==> config.mk <==
export PLATFORM = ihp-sg13g2
export DESIGN_NAME = seq_div_sixteen_eight
export DESIGN_NICKNAME = d
export VERILOG_FILES = /design/src/rtl/seq_div_sixteen_eight.sv
export SDC_FILE = /design/constraint.sdc
export NUM_CORES = 1
export LEC_CHECK = 0
export ABC_AREA = 1
export BUFFER_PORTS_ARGS = -buffer_cell sg13g2_buf_2
export CAP_MARGIN = 40
export CORE_UTILIZATION = 50
export CTS_CLUSTER_SIZE = 4
export DETAILED_ROUTE_END_ITERATION = 10
export MAX_ROUTING_LAYER = Metal4
export PLACE_DENSITY = 0.84
export SYNTH_ARGS = -nofsm -noshare
export SYNTH_HDL_FRONTEND = slang
export SYNTH_SLANG_ARGS = --single-unit
==> constraint.sdc <==
create_clock -name clk -period 1.4 [get_ports clk]
set_input_delay 0.21 -clock clk [delete_from_list [all_inputs] [get_ports clk]]
set_output_delay 0.21 -clock clk [all_outputs]
set_load 0.05 [all_outputs]
==> src/rtl/seq_div_sixteen_eight.sv <==
// Iterative restoring divider: NW-bit dividend / DW-bit divisor, one quotient bit per clock.
// Define SELFCHK_EN to add the chk_err port and a Q*D+R back-check at completion.
module seq_div_sixteen_eight #(
    parameter int NW = 16,
    parameter int DW = 8
) (
    input  logic          clk,
    input  logic          rst,
    input  logic          start,
    input  logic [NW-1:0] N,
    input  logic [DW-1:0] D,
    output logic          busy,
    output logic          done,
    output logic [NW-1:0] Q,
    output logic [DW-1:0] R,
    output logic          dz
`ifdef SELFCHK_EN
    ,
    output logic          chk_err
`endif
);

    localparam int CW = $clog2(NW);

    typedef enum logic [1:0] {
        IDLE,
        RUN,
        DONE
    } state_t;

    state_t        state;
    logic [NW-1:0] n;
    logic [DW-1:0] d;
    logic [DW:0]   pr;
    logic [CW-1:0] cnt;

    logic [DW:0]   shifted;
    logic [DW:0]   diff;
    logic          qbit;
    logic [DW:0]   pr_next;
    logic [NW-1:0] q_next;

    // One restoring step; the partial remainder never exceeds 2*D-1, so DW+1 bits suffice.
    always_comb begin
        shifted = {pr[DW-1:0], n[NW-1]};
        diff    = shifted - {1'b0, d};
        qbit    = (shifted >= {1'b0, d});
        pr_next = qbit ? diff : shifted;
        q_next  = {Q[NW-2:0], qbit};
    end

`ifdef SELFCHK_EN
    logic [NW-1:0]    n_orig;
    logic [NW+DW-1:0] product;
    logic             chk_fail;

    always_comb begin
        product  = (NW+DW)'(q_next) * (NW+DW)'(d) + (NW+DW)'(pr_next[DW-1:0]);
        chk_fail = (product != (NW+DW)'(n_orig)) || (pr_next[DW-1:0] >= d);
    end
`endif

    always_ff @(posedge clk) begin
        if (rst) begin
            state <= IDLE;
            n     <= '0;
            d     <= '0;
            pr    <= '0;
            cnt   <= '0;
            busy  <= 1'b0;
            done  <= 1'b0;
            Q     <= '0;
            R     <= '0;
            dz    <= 1'b0;
`ifdef SELFCHK_EN
            n_orig  <= '0;
            chk_err <= 1'b0;
`endif
        end else begin
            case (state)
                IDLE: begin
                    done <= 1'b0;
                    if (start) begin
                        n    <= N;
                        d    <= D;
                        pr   <= '0;
                        cnt  <= '0;
                        busy <= 1'b1;
`ifdef SELFCHK_EN
                        n_orig  <= N;
                        chk_err <= 1'b0;
`endif
                        if (D == '0) begin
                            state <= DONE;
                            done  <= 1'b1;
                            Q     <= '1;
                            R     <= N[DW-1:0];
                            dz    <= 1'b1;
                        end else begin
                            state <= RUN;
                            Q     <= '0;
                            R     <= '0;
                            dz    <= 1'b0;
                        end
                    end
                end
                RUN: begin
                    pr  <= pr_next;
                    n   <= {n[NW-2:0], 1'b0};
                    Q   <= q_next;
                    R   <= pr_next[DW-1:0];
                    cnt <= cnt + 1'b1;
                    if (cnt == CW'(NW-1)) begin
                        state <= DONE;
                        done  <= 1'b1;
`ifdef SELFCHK_EN
                        chk_err <= chk_fail;
`endif
                    end
                end
                DONE: begin
                    state <= IDLE;
                    done  <= 1'b0;
                    busy  <= 1'b0;
                end
                default: begin
                    state <= IDLE;
                    done  <= 1'b0;
                    busy  <= 1'b0;
                end
            endcase
        end
    end

endmodule

== After elaboration in Yosys (flattened, before gate mapping) ==
Index checks and enable logic that the tools add are counted.

* Flip-flop bits (word level): 65
* Bits of input ports: 27
* Output and inout port bits: 27
* Word-level logic and storage cells: 48

* Add/sub/neg operators: 2
* Magnitude comparators: 1
* Equality and inequality tests: 4
* Muxes and demuxes: 23
* Bitwise operators: 1
* Reductions and logical operators: 7

{| class="wikitable"
|+ Operators with widths
! operator !! number
|-
| 16-bit one-hot mux with 2 select lines || 2
|-
| 16-bit two-way mux || 3
|-
| 8-bit two-way mux || 4
|-
| 8-bit one-hot mux with 2 select lines || 2
|-
| 9-bit by 8-bit greater-or-equal comparator with 1-bit output || 1
|-
| 8-bit zero test || 1
|-
| 4-bit one-hot mux with 2 select lines || 1
|-
| 2-bit AND reduction || 4
|-
| 8-bit subtractor || 1
|-
| 2-bit two-way mux || 3
|-
| 4-bit by 1-bit adder with 4-bit output (second input constant) || 1
|-
| 4-bit == test (second input constant) || 1
|-
| 1-bit two-way mux || 4
|-
| 4-bit two-way mux || 1
|-
| 2-bit != test (second input constant) || 2
|-
| 1-bit one-hot mux with 2 select lines || 2
|-
| 2-bit one-hot mux with 2 select lines || 1
|-
| 2-bit by 1-bit == test with 1-bit output (second input constant) || 1
|-
| 2-bit zero test || 1
|-
| 2-bit nonzero test || 1
|-
| 1-bit inverter || 1
|}

== Longest topological paths before layout ==
Gate-level depths: netlist (run 1).

* Depth in word-level cells: 4
* Gate-level depth with buffers: 17
* Gate-level depth less buffers: 17

== Least setup slack after synthesis (run 1) ==
OpenSTA, ideal clock, no wires.

* Path type: register -> register
* From: register d[0]
* To: register pr[4]
* Library setup time: 0.126 ns
* Arrival: 1.233 ns
* Required time: 1.274 ns
* Path slack: 0.041 ns
* Stages on the path, launching flop included: 18
* Buffers on the path: 1
* Clock period less this slack: 1.359 ns
* Cell sequence: dfrbpq_1 > inv_4 > nor2_2 > o21ai_1 > nand2_1 > nand2_2 > nand2_2 > nand2_2 > nand2_2 > nand2_2 > nand2_2 > nand3_1 > nand3_1 > nand2_2 > buf_8 > a21oi_2 > o21ai_1 > a21oi_1

* Cells in the longest elaborated chain, start to end: 3
* Elaborated cells on any way between the ends: 4
* Classes of those cells: add/sub: 1; order compare: 1; mux: 2

{| class="wikitable"
|+ RTL lines
! item !! line !! text
|-
| from (decl) || 33 || <nowiki>logic [DW-1:0] d;</nowiki>
|-
| from (signal assigned) || 67 || <nowiki>d <= '0;</nowiki>
|-
| from (signal assigned) || 85 || <nowiki>d <= D;</nowiki>
|-
| 8-bit subtractor or 9-bit by 8-bit greater-or-equal comparator with 1-bit output (tied branches) || 46, 47 ||
|-
| 8-bit two-way mux (*) || 48 || <nowiki>pr_next = qbit ? diff : shifted;</nowiki>
|-
| 8-bit one-hot mux with 2 select lines (*) || 80 || <nowiki>case (state)</nowiki>
|-
| to (signal assigned) || 108 || <nowiki>pr <= pr_next;</nowiki>
|-
| to (decl) || 34 || <nowiki>logic [DW:0] pr;</nowiki>
|}

Mark *: on every way between the ends. The rest lies on a longest branch, timed or not.
A chain may end at the register's enable or synchronous reset.

== Worst setup path in the final report (run 1) ==
* From: register d[0]
* To: register pr[6]

Same word-level chain as after synthesis.

==> results.sh, run 1 <==
export IMPL_drv_fanout=1
export IMPL_crit_path_cell_trace="inv_4, nor2_2, o21ai_1, nand2_1, nand2_2, nand2_2, nand2_2, nand2_2, nand2_2, nand2_2, nand3_1, nand3_1, nand2_2, buf_8, a21oi_2, o21ai_1, a21oi_1"
export IMPL_row_count=28
export IMPL_crit_path_frequent_cell="nand2_2"
export IMPL_cts_tree="done"
export IMPL_antenna_found_initial=0
export IMPL_setup_slack_ns=-0.0720
export IMPL_finalClockSkew_ns=0.00735
export IMPL_vias_per_cell=5.43
export IMPL_firstDrtPassIters=4
export IMPL_start_util=0.513
export IMPL_ys_top_cells_by_area="dfrbpq_1 55%, a21oi_1 14%, o21ai_1 9.0%, nand2_1 5.6%, buf_1 2.7%"
export IMPL_timing_fmax_mhz=679
export IMPL_crit_path_max_incr_delay_ns=0.20
export IMPL_start_kind="flip-flop"
export IMPL_post_route_util=0.678
export IMPL_fin_tns_setup_ns=-0.718
export IMPL_antenna_left=0
export IMPL_grt_pass1_vias=3102
export IMPL_totalPowerFinal_w=0.00565
export IMPL_crit_slowest_cell="dfrbpq_2"
export IMPL_ys_warn_count=1
export IMPL_post_route_drc_count=0
export IMPL_p_leak_nw=273
export IMPL_gp_congestion=0.597
export IMPL_syn_inst=365
export IMPL_mostFrequentLayoutCells="89 x a21oi_1, 72 x buf_1, 65 x tiehi"
export IMPL_crit_fanout=7
export IMPL_post_drt_wl_per_cell_um=20.7
export IMPL_clk_pin_slew_ns=0.03
export IMPL_dieArea_um2=20500
export IMPL_drive_above_1_share=0.171
export IMPL_cts_buffers=17
export IMPL_final_common_cell="a21oi_1"
export IMPL_worst_pin_slew_ns=0.360
export IMPL_io_pins=54
export IMPL_slew_headroom=0.856
export IMPL_h_tree_depth=4
export IMPL_root_buffer="buf_4"
export IMPL_n_antenna_cell=0
export IMPL_hold_viol_final=0
export IMPL_holdBufCountCts=0
export IMPL_synth_top_area_share=0.546
export IMPL_maxCapViolations=0
export IMPL_status="finished, violations left"
export IMPL_power_density_nw_per_um2=732
export IMPL_grt_max_degree=17
export IMPL_die_w_um=143
export IMPL_cp_end_kind="flip-flop"
export IMPL_violations="max-fanout violations, negative setup slack"
export IMPL_critPathArrivalTime_ns=1.68
export IMPL_ys_ff_latch=65
export IMPL_synth_area_per_cell_um2=16.0
export IMPL_fin_crit_ns=1.47
export IMPL_ys_seq_area_frac=0.546
export IMPL_routed_wl_um=11900
export IMPL_worstSetupPathType="reg2reg"
export IMPL_cts_buffer_depth=2
export IMPL_synth_top_cell_by_area="dfrbpq_1"
export IMPL_fp_coreArea_um2=11400
export IMPL_num_vias=3111
export IMPL_min_path_type="in2reg"
export IMPL_cts_sinks=65
export IMPL_post_route_period_util=1.05
export IMPL_yosysUniqueCellTypes=23
export IMPL_n_tap_cell=0
export IMPL_overflow=0
export IMPL_area_growth_pct=32.3
export IMPL_grt_pass1_wl_um=19000
export IMPL_slew_violations=0
export IMPL_dieHeight_um=143
export IMPL_portBuffers=53
export IMPL_dpl_worst_slack_ns=-0.106
export IMPL_first_iter_violations=249
export IMPL_insertion_delay_ns=0.34
export IMPL_critPathRequiredTime_ns=1.61
export IMPL_setup_viol=16
export IMPL_layout_nets=587
export IMPL_grt_use_total=0.117
export IMPL_vdd_drop_max_mv=11.1
export IMPL_dp_hpwl_um=8840
export IMPL_nFillCells=562
export IMPL_synth_area_um2=5830
export IMPL_rsz0062_at_grt="yes"
-- worst paths after layout --
| check | start | slack, ns | end | cells past startpoint |
|---|---|---|---|---|
| setup / recovery | d[0] | -0.07 | pr[6] | 17 |
| hold / removal | rst | 0.05 | R[0] | 2 |
| setup reg to reg | d[0] | -0.07 | pr[6] | 17 |
| hold reg to reg | cnt[3] | 0.31 | cnt[3] | 2 |
-- registers in the layout (all words and copies together) (netlist names), 2 cells and up --
name   flops
Q         16
n         16
R          8
d          8
pr         8
cnt        4
state      2
-- where the power goes --
group	internal [W]	switching, W
registers	0.00282	0.0000982
clock network	0.000893	0.000558
logic	0.000492	0.000786
total	0.00420	0.00144
-- timing repair --
item / in CTS / in global routing
endpoints found under the hold margin: 0 / 0
setup endpoints to repair: 14 / 17
resized for setup: 5 / 0
pin swaps: 5 / 7
setup buffers: 20 / 5
-- metal layers --
layer	wire (um)	global-route usage	vias up
Metal1	-	-	1637
Metal2	6480	0.234	1357
Metal3	4590	0.116	117
Metal4	781	0	0
Metal5	0	-	-
-- cells by family after synthesis --
family,Yosys count,synth area share
other,1,0.00124
AND/OR/NAND/NOR,91,0.129
XOR/XNOR,11,0.0274
buffers and inverters,44,0.0554
flip-flops,65,0.546
AO/OA/AOI/OAI,153,0.241
-- layout make-up --
class | count | area (um^2) | share of cell area
tie cells | 65 | 472 | 0.0611
repair buffers | 136 | 1140 | 0.147
multi-input cells | 255 | 2330 | 0.302
inverters | 20 | 116 | 0.0151
clock buffers | 17 | 392 | 0.0508
flip-flops and latches | 65 | 3190 | 0.413
clock inverters | 15 | 81.6 | 0.0106
-- Yosys cell counts --
| cell type | number |
|---|---|
| a21oi_1 | 91 |
| dfrbpq_1 | 65 |
| o21ai_1 | 58 |
| nand2_1 | 45 |
| buf_1 | 22 |
| inv_1 | 18 |
| nor2b_1 | 16 |
| nor2_1 | 9 |
| xnor2_1 | 9 |
| nand2_2 | 7 |
| nand3_1 | 4 |
| a21oi_2 | 3 |
| nor3_1 | 3 |
| nor4_1 | 3 |
| buf_8 | 2 |
| nor2_2 | 2 |
| xor2_1 | 2 |
| a22oi_1 | 1 |
| and2_1 | 1 |
| inv_2 | 1 |
| inv_4 | 1 |
| nand3b_1 | 1 |
| tiehi | 1 |
-- worst max-delay path: cells and delay by family (launching register included) --
kind | cells | cell delay (ns)
buf+inv | 2 | 0.15
simple gates | 11 | 0.67
compound gates | 4 | 0.32
flops | 1 | 0.20
-- metrics by stage --
stage | instances | area (um^2) | hold slack (ns)
finish | 573 | 7710 | 0.0510
global route | 573 | 7710 | 0.0365
global placement | 518 | 7050 | 0.276
detailed placement | 518 | 7050 | 0.291
CTS | 570 | 7690 | 0.0505
floorplan | 429 | 6300 | 0.265
Power figures use the tool's default switching activity.
==> run 2, diff against run 1 <==
--- a/config.mk
+++ b/config.mk
@@ -13,6 +13,7 @@
 export DETAILED_ROUTE_END_ITERATION = 10
 export MAX_ROUTING_LAYER = Metal4
 export PLACE_DENSITY = 0.84
+export SETUP_SLACK_MARGIN = 0.15
 export SYNTH_ARGS = -nofsm -noshare
 export SYNTH_HDL_FRONTEND = slang
 export SYNTH_SLANG_ARGS = --single-unit
==> results.sh, run 2 (synthesis results as in run 1) <==
export IMPL_row_count=28
export IMPL_io_pins=54
export IMPL_grt_use_total=0.118
export IMPL_cts_sinks=65
export IMPL_start_util=0.513
export IMPL_gp_congestion=0.604
export IMPL_die_w_um=143
export IMPL_n_tap_cell=0
export IMPL_post_drt_wl_per_cell_um=21.4
export IMPL_crit_fanout=7
export IMPL_endpoint="pr[0]"
export IMPL_start_kind="flip-flop"
export IMPL_dp_hpwl_um=9190
export IMPL_slew_violations=0
export IMPL_fin_crit_ns=1.49
export IMPL_setup_slack_ns=-0.0876
export IMPL_p_leak_nw=275
export IMPL_first_iter_violations=188
export IMPL_power_density_nw_per_um2=735
export IMPL_status="finished, violations left"
export IMPL_r2r_slack_ns=-0.09
export IMPL_post_route_drc_count=0
export IMPL_layout_nets=572
export IMPL_cp_end_kind="flip-flop"
export IMPL_critPathArrivalTime_ns=1.70
export IMPL_finalClockSkew_ns=0.00345
export IMPL_post_route_period_util=1.06
export IMPL_root_buffer="buf_4"
export IMPL_clk_pin_slew_ns=0.03
export IMPL_grt_pass1_wl_um=19300
export IMPL_overflow=0
export IMPL_crit_path_cell_trace="inv_4, nor2_2, o21ai_1, nand2_1, nand2_2, nand2_2, nand2_2, nand2_2, nand2_2, nand2_2, nand3_1, nand3_1, nand2_2, buf_2, nand3_1, nand3_1, a21oi_1"
export IMPL_grt_max_degree=17
export IMPL_min_path_type="in2reg"
export IMPL_grt_pass1_vias=3062
export IMPL_h_tree_depth=4
export IMPL_critPathRequiredTime_ns=1.61
export IMPL_portBuffers=53
export IMPL_crit_path_max_incr_delay_ns=0.20
export IMPL_largestRegisters="Q x16, n x16"
export IMPL_drive_above_1_share=0.183
export IMPL_worstSetupPathType="reg2reg"
export IMPL_cts_tree="done"
export IMPL_rsz0062_at_grt="yes"
export IMPL_num_vias=3018
export IMPL_crit_slowest_cell="dfrbpq_2"
export IMPL_r2r_start="d[0]"
export IMPL_mostFrequentLayoutCells="88 x a21oi_1, 65 x tiehi, 62 x buf_2"
export IMPL_insertion_delay_ns=0.33
export IMPL_hold_viol_final=0
export IMPL_slew_headroom=0.895
export IMPL_r2r_end="pr[0]"
export IMPL_vias_per_cell=5.41
export IMPL_finalNonFillerCells=558
export IMPL_final_common_cell="a21oi_1"
export IMPL_fp_coreArea_um2=11400
export IMPL_timing_fmax_mhz=672
export IMPL_r2r_cells=17
export IMPL_area_growth_pct=30.3
export IMPL_drv_fanout=1
export IMPL_place_inst=512
export IMPL_antenna_found_initial=0
export IMPL_cts_buffer_depth=2
export IMPL_dieArea_um2=20500
export IMPL_cts_buffers=17
export IMPL_setup_viol=17
export IMPL_fin_area_um2=7600
export IMPL_worst_pin_slew_ns=0.264
export IMPL_vdd_drop_max_mv=6.11
export IMPL_crit_path_frequent_cell="nand2_2"
export IMPL_violations="max-fanout violations, negative setup slack"
export IMPL_n_antenna_cell=0
export IMPL_routed_wl_um=11900
export IMPL_maxCapViolations=0
export IMPL_antenna_left=0
export IMPL_dpl_cell_area_um2=6990
export IMPL_firstDrtPassIters=4
export IMPL_dieHeight_um=143
export IMPL_cp_startpoint="d[0]"
run 2: how the worst min path moves through the flow:
stage | endpoint | start | cells after the start
3_5_place_dp | cnt[2] | cnt[2] | 2
6_report | state[0] | rst | 2
5_1_grt | busy | rst | 2
3_3_place_gp | cnt[2] | cnt[2] | 2
2_1_floorplan | cnt[2] | cnt[2] | 2
4_1_cts | state[0] | rst | 2
run 2: where the power goes:
group / total, W / switching (W) / internal (W)
Sequential: 0.00292 / 0.000101 / 0.00282
Clock: 0.00144 / 0.000549 / 0.000893
Combinational: 0.00122 / 0.000771 / 0.000450
Total: 0.00559 / 0.00142 / 0.00416
run 2: cell type report:
cell class              count  area, um^2
clock inverters            15        81.6
inverters                  20         116
multi-input cells         255        2340
clock buffers              17         392
fillers                   587        3780
tie cells                  65         472
flip-flops and latches     65        3190
repair buffers            121        1010
run 2: metrics by stage:
step                      hold WS, ns  setup TNS, ns  setup WS (ns)  power, W   util
after detailed placement        0.288         -0.724        -0.0772   0.00403  0.614
after floorplan                 0.265              0         0.0704   0.00371      -
after global routing           0.0388          -3.00         -0.212   0.00583  0.668
final                          0.0464          -1.06        -0.0876   0.00559  0.668
after CTS                      0.0277         -0.366        -0.0417   0.00556  0.665
after global placement          0.281              0        0.00356   0.00398  0.614
run 2: worst max-delay path: cells and delay by family, from the launching register on:
kind / cells / cell delay [ns]
and+or+nand+nor: 13 / 0.86
buffers and inverters: 2 / 0.14
AOI/OAI and AO/OA: 2 / 0.17
DFF: 1 / 0.20
run 2: routing by layer:
layer,up-vias,track usage,wire length (um)
Metal5,-,-,0
Metal1,1606,-,-
Metal4,0,0.00137,630
Metal2,1299,0.237,6720
Metal3,113,0.117,4590
run 2: timing repair:
| action | in CTS | in global routing |
|---|---|---|
| setup endpoints to repair | 17 | 24 |
| setup buffers | 10 | 4 |
| gates resized for setup | 7 | 3 |
| hold buffers | 0 | 0 |
| gates cloned | 0 | 0 |
| pin swaps | 9 | 6 |
==> run 3, diff against run 2 <==
--- a/config.mk
+++ b/config.mk
@@ -8,11 +8,11 @@
 export ABC_AREA = 1
 export BUFFER_PORTS_ARGS = -buffer_cell sg13g2_buf_2
 export CAP_MARGIN = 40
-export CORE_UTILIZATION = 50
+export CORE_UTILIZATION = 51
 export CTS_CLUSTER_SIZE = 4
 export DETAILED_ROUTE_END_ITERATION = 10
 export MAX_ROUTING_LAYER = Metal4
-export PLACE_DENSITY = 0.84
+export PLACE_DENSITY = 0.86
 export SETUP_SLACK_MARGIN = 0.15
 export SYNTH_ARGS = -nofsm -noshare
 export SYNTH_HDL_FRONTEND = slang
==> results.sh, run 3 (synthesis results as in run 1) <==
export IMPL_post_route_period_util=1.18
export IMPL_min_to="n[0]"
export IMPL_post_drt_wl_per_cell_um=21.4
export IMPL_start_kind="flip-flop"
export IMPL_overflow=0
export IMPL_n_antenna_cell=0
export IMPL_io_pins=54
export IMPL_cts_buffers=17
export IMPL_largestRegisters="Q x16, n x16"
export IMPL_timing_fmax_mhz=605
export IMPL_min_path_type="in2reg"
export IMPL_final_common_cell="a21oi_1"
export IMPL_area_growth_pct=32.7
export IMPL_h_tree_depth=4
export IMPL_maxCapViolations=0
export IMPL_p_leak_nw=247
export IMPL_cts_buffer_depth=2
export IMPL_fin_area_um2=7740
export IMPL_setup_slack_ns=-0.253
export IMPL_power_density_nw_per_um2=739
export IMPL_multi_input_area_um2=2340
export IMPL_worst_pin_slew_ns=0.204
export IMPL_finalClockSkew_ns=0.00332
export IMPL_root_buffer="buf_4"
export IMPL_grt_max_degree=17
export IMPL_start_util=0.536
export IMPL_gp_congestion=0.583
export IMPL_holdBufCountCts=0
export IMPL_clk_pin_slew_ns=0.03
export IMPL_r2r_slack_ns=-0.25
export IMPL_num_vias=3261
export IMPL_dieHeight_um=142
export IMPL_cts_sinks=65
export IMPL_cp_end_kind="flip-flop"
export IMPL_grt_pass1_vias=3141
export IMPL_dpl_cell_area_um2=6980
export IMPL_drive_above_1_share=0.181
export IMPL_r2r_end="R[2]"
export IMPL_fp_coreArea_um2=10900
export IMPL_row_count=27
export IMPL_cp_startpoint="d[0]"
export IMPL_dieArea_um2=20100
export IMPL_setup_viol=17
export IMPL_slew_headroom=0.919
export IMPL_n_tap_cell=0
export IMPL_dp_hpwl_um=8730
export IMPL_critPathArrivalTime_ns=1.85
export IMPL_vdd_drop_max_mv=11.5
export IMPL_hold_start="rst"
export IMPL_post_route_drc_count=0
export IMPL_antenna_left=0
export IMPL_first_iter_violations=293
export IMPL_rsz0062_at_grt="yes"
export IMPL_die_w_um=142
export IMPL_mostFrequentLayoutCells="89 x a21oi_1, 73 x buf_1, 65 x tiehi"
export IMPL_worstHoldPathCells=2
export IMPL_worstSetupPathType="reg2reg"
export IMPL_cts_tree="done"
export IMPL_grt_use_total=0.117
export IMPL_crit_fanout=2
export IMPL_antenna_found_initial=0
export IMPL_insertion_delay_ns=0.33
export IMPL_r2r_cells=18
export IMPL_seq_area_um2=3190
export IMPL_dpl_worst_slack_ns=-0.126
export IMPL_layout_nets=589
export IMPL_slew_violations=0
export IMPL_routed_wl_um=12300
export IMPL_firstDrtPassIters=4
export IMPL_fin_crit_ns=1.65
export IMPL_vias_per_cell=5.67
export IMPL_portBuffers=53
export IMPL_drv_fanout=1
export IMPL_r2r_start="d[0]"
export IMPL_grt_pass1_wl_um=19100
export IMPL_status="finished, violations left"
export IMPL_hold_viol_final=0
export IMPL_nFillCells=489
export IMPL_critPathRequiredTime_ns=1.60
export IMPL_violations="max-fanout violations, negative setup slack"
run 3: cell count changes in the layout (fill, tap and decap cells not counted):
cell,before,now
a21oi_1,88,89
a21oi_2,6,5
buf_1,58,73
buf_2,62,63
buf_8,17,18
dfrbpq_1,61,62
dfrbpq_2,4,3
nand2_1,44,42
nand2_2,8,10
run 3: how the worst max path moves through the flow:
stage	endpoint	slack [ns]	cells past startpoint
after floorplan	pr[4]	0.07	17
after global placement	pr[4]	0.01	17
after detailed placement	pr[5]	-0.13	17
after CTS	pr[1]	-0.1	17
after global routing	R[2]	-0.38	17
final	R[2]	-0.25	18
run 3: metal layers:
layer	vias to the layer above	wire, um	track usage
Metal1	1642	-	-
Metal2	1473	6940	0.229
Metal3	146	4610	0.114
Metal4	0	761	0.00784
Metal5	-	0	-
run 3: worst max-delay path, stage by stage (launching register included):
cell      delay (ns)
dfrbpq_2        0.21
inv_4           0.03
nor2_2          0.06
o21ai_1         0.11
buf_1           0.10
buf_2           0.08
buf_1           0.06
buf_1           0.06
buf_2           0.07
buf_2           0.07
buf_2           0.07
buf_1           0.06
buf_1           0.06
buf_1           0.06
buf_1           0.07
xnor2_1         0.09
a21oi_1         0.07
o21ai_1         0.09
a21oi_1         0.09
run 3: repair_timing:
action / in CTS / in global routing
gates resized for setup: 5 / 11
endpoints found under the setup margin: 17 / 18
pin swaps: 6 / 11
gates cloned: 0 / 0
setup buffers: 26 / 5
run 3: through the flow:
| stage | setup TNS [ns] | util | std cells | hold WS [ns] | power [W] |
|---|---|---|---|---|---|
| 2_1_floorplan | 0 | - | 429 | 0.265 | 0.00371 |
| 3_3_place_gp | 0 | 0.641 | 512 | 0.275 | 0.00397 |
| 3_5_place_dp | -1.37 | 0.641 | 512 | 0.286 | 0.00402 |
| 4_1_cts | -1.13 | 0.705 | 570 | 0.0262 | 0.00561 |
| 5_1_grt | -5.11 | 0.712 | 575 | 0.0230 | 0.00595 |
| 6_report | -3.20 | 0.712 | 575 | 0.0352 | 0.00572 |
run 3: layout make-up:
cell class	count	area share
Clock buffer	17	0.0506
Inverter	20	0.0150
Clock inverter	15	0.0105
Sequential cell	65	0.412
Tie cell	65	0.0609
Timing Repair Buffer	138	0.148
Multi-Input combinational cell	255	0.302
run 3: power by group:
group          internal, W  switching, W  total, W
clock network     0.000892      0.000545   0.00144
registers          0.00282      0.000101   0.00292
logic             0.000531      0.000829   0.00136
total              0.00424       0.00147   0.00572
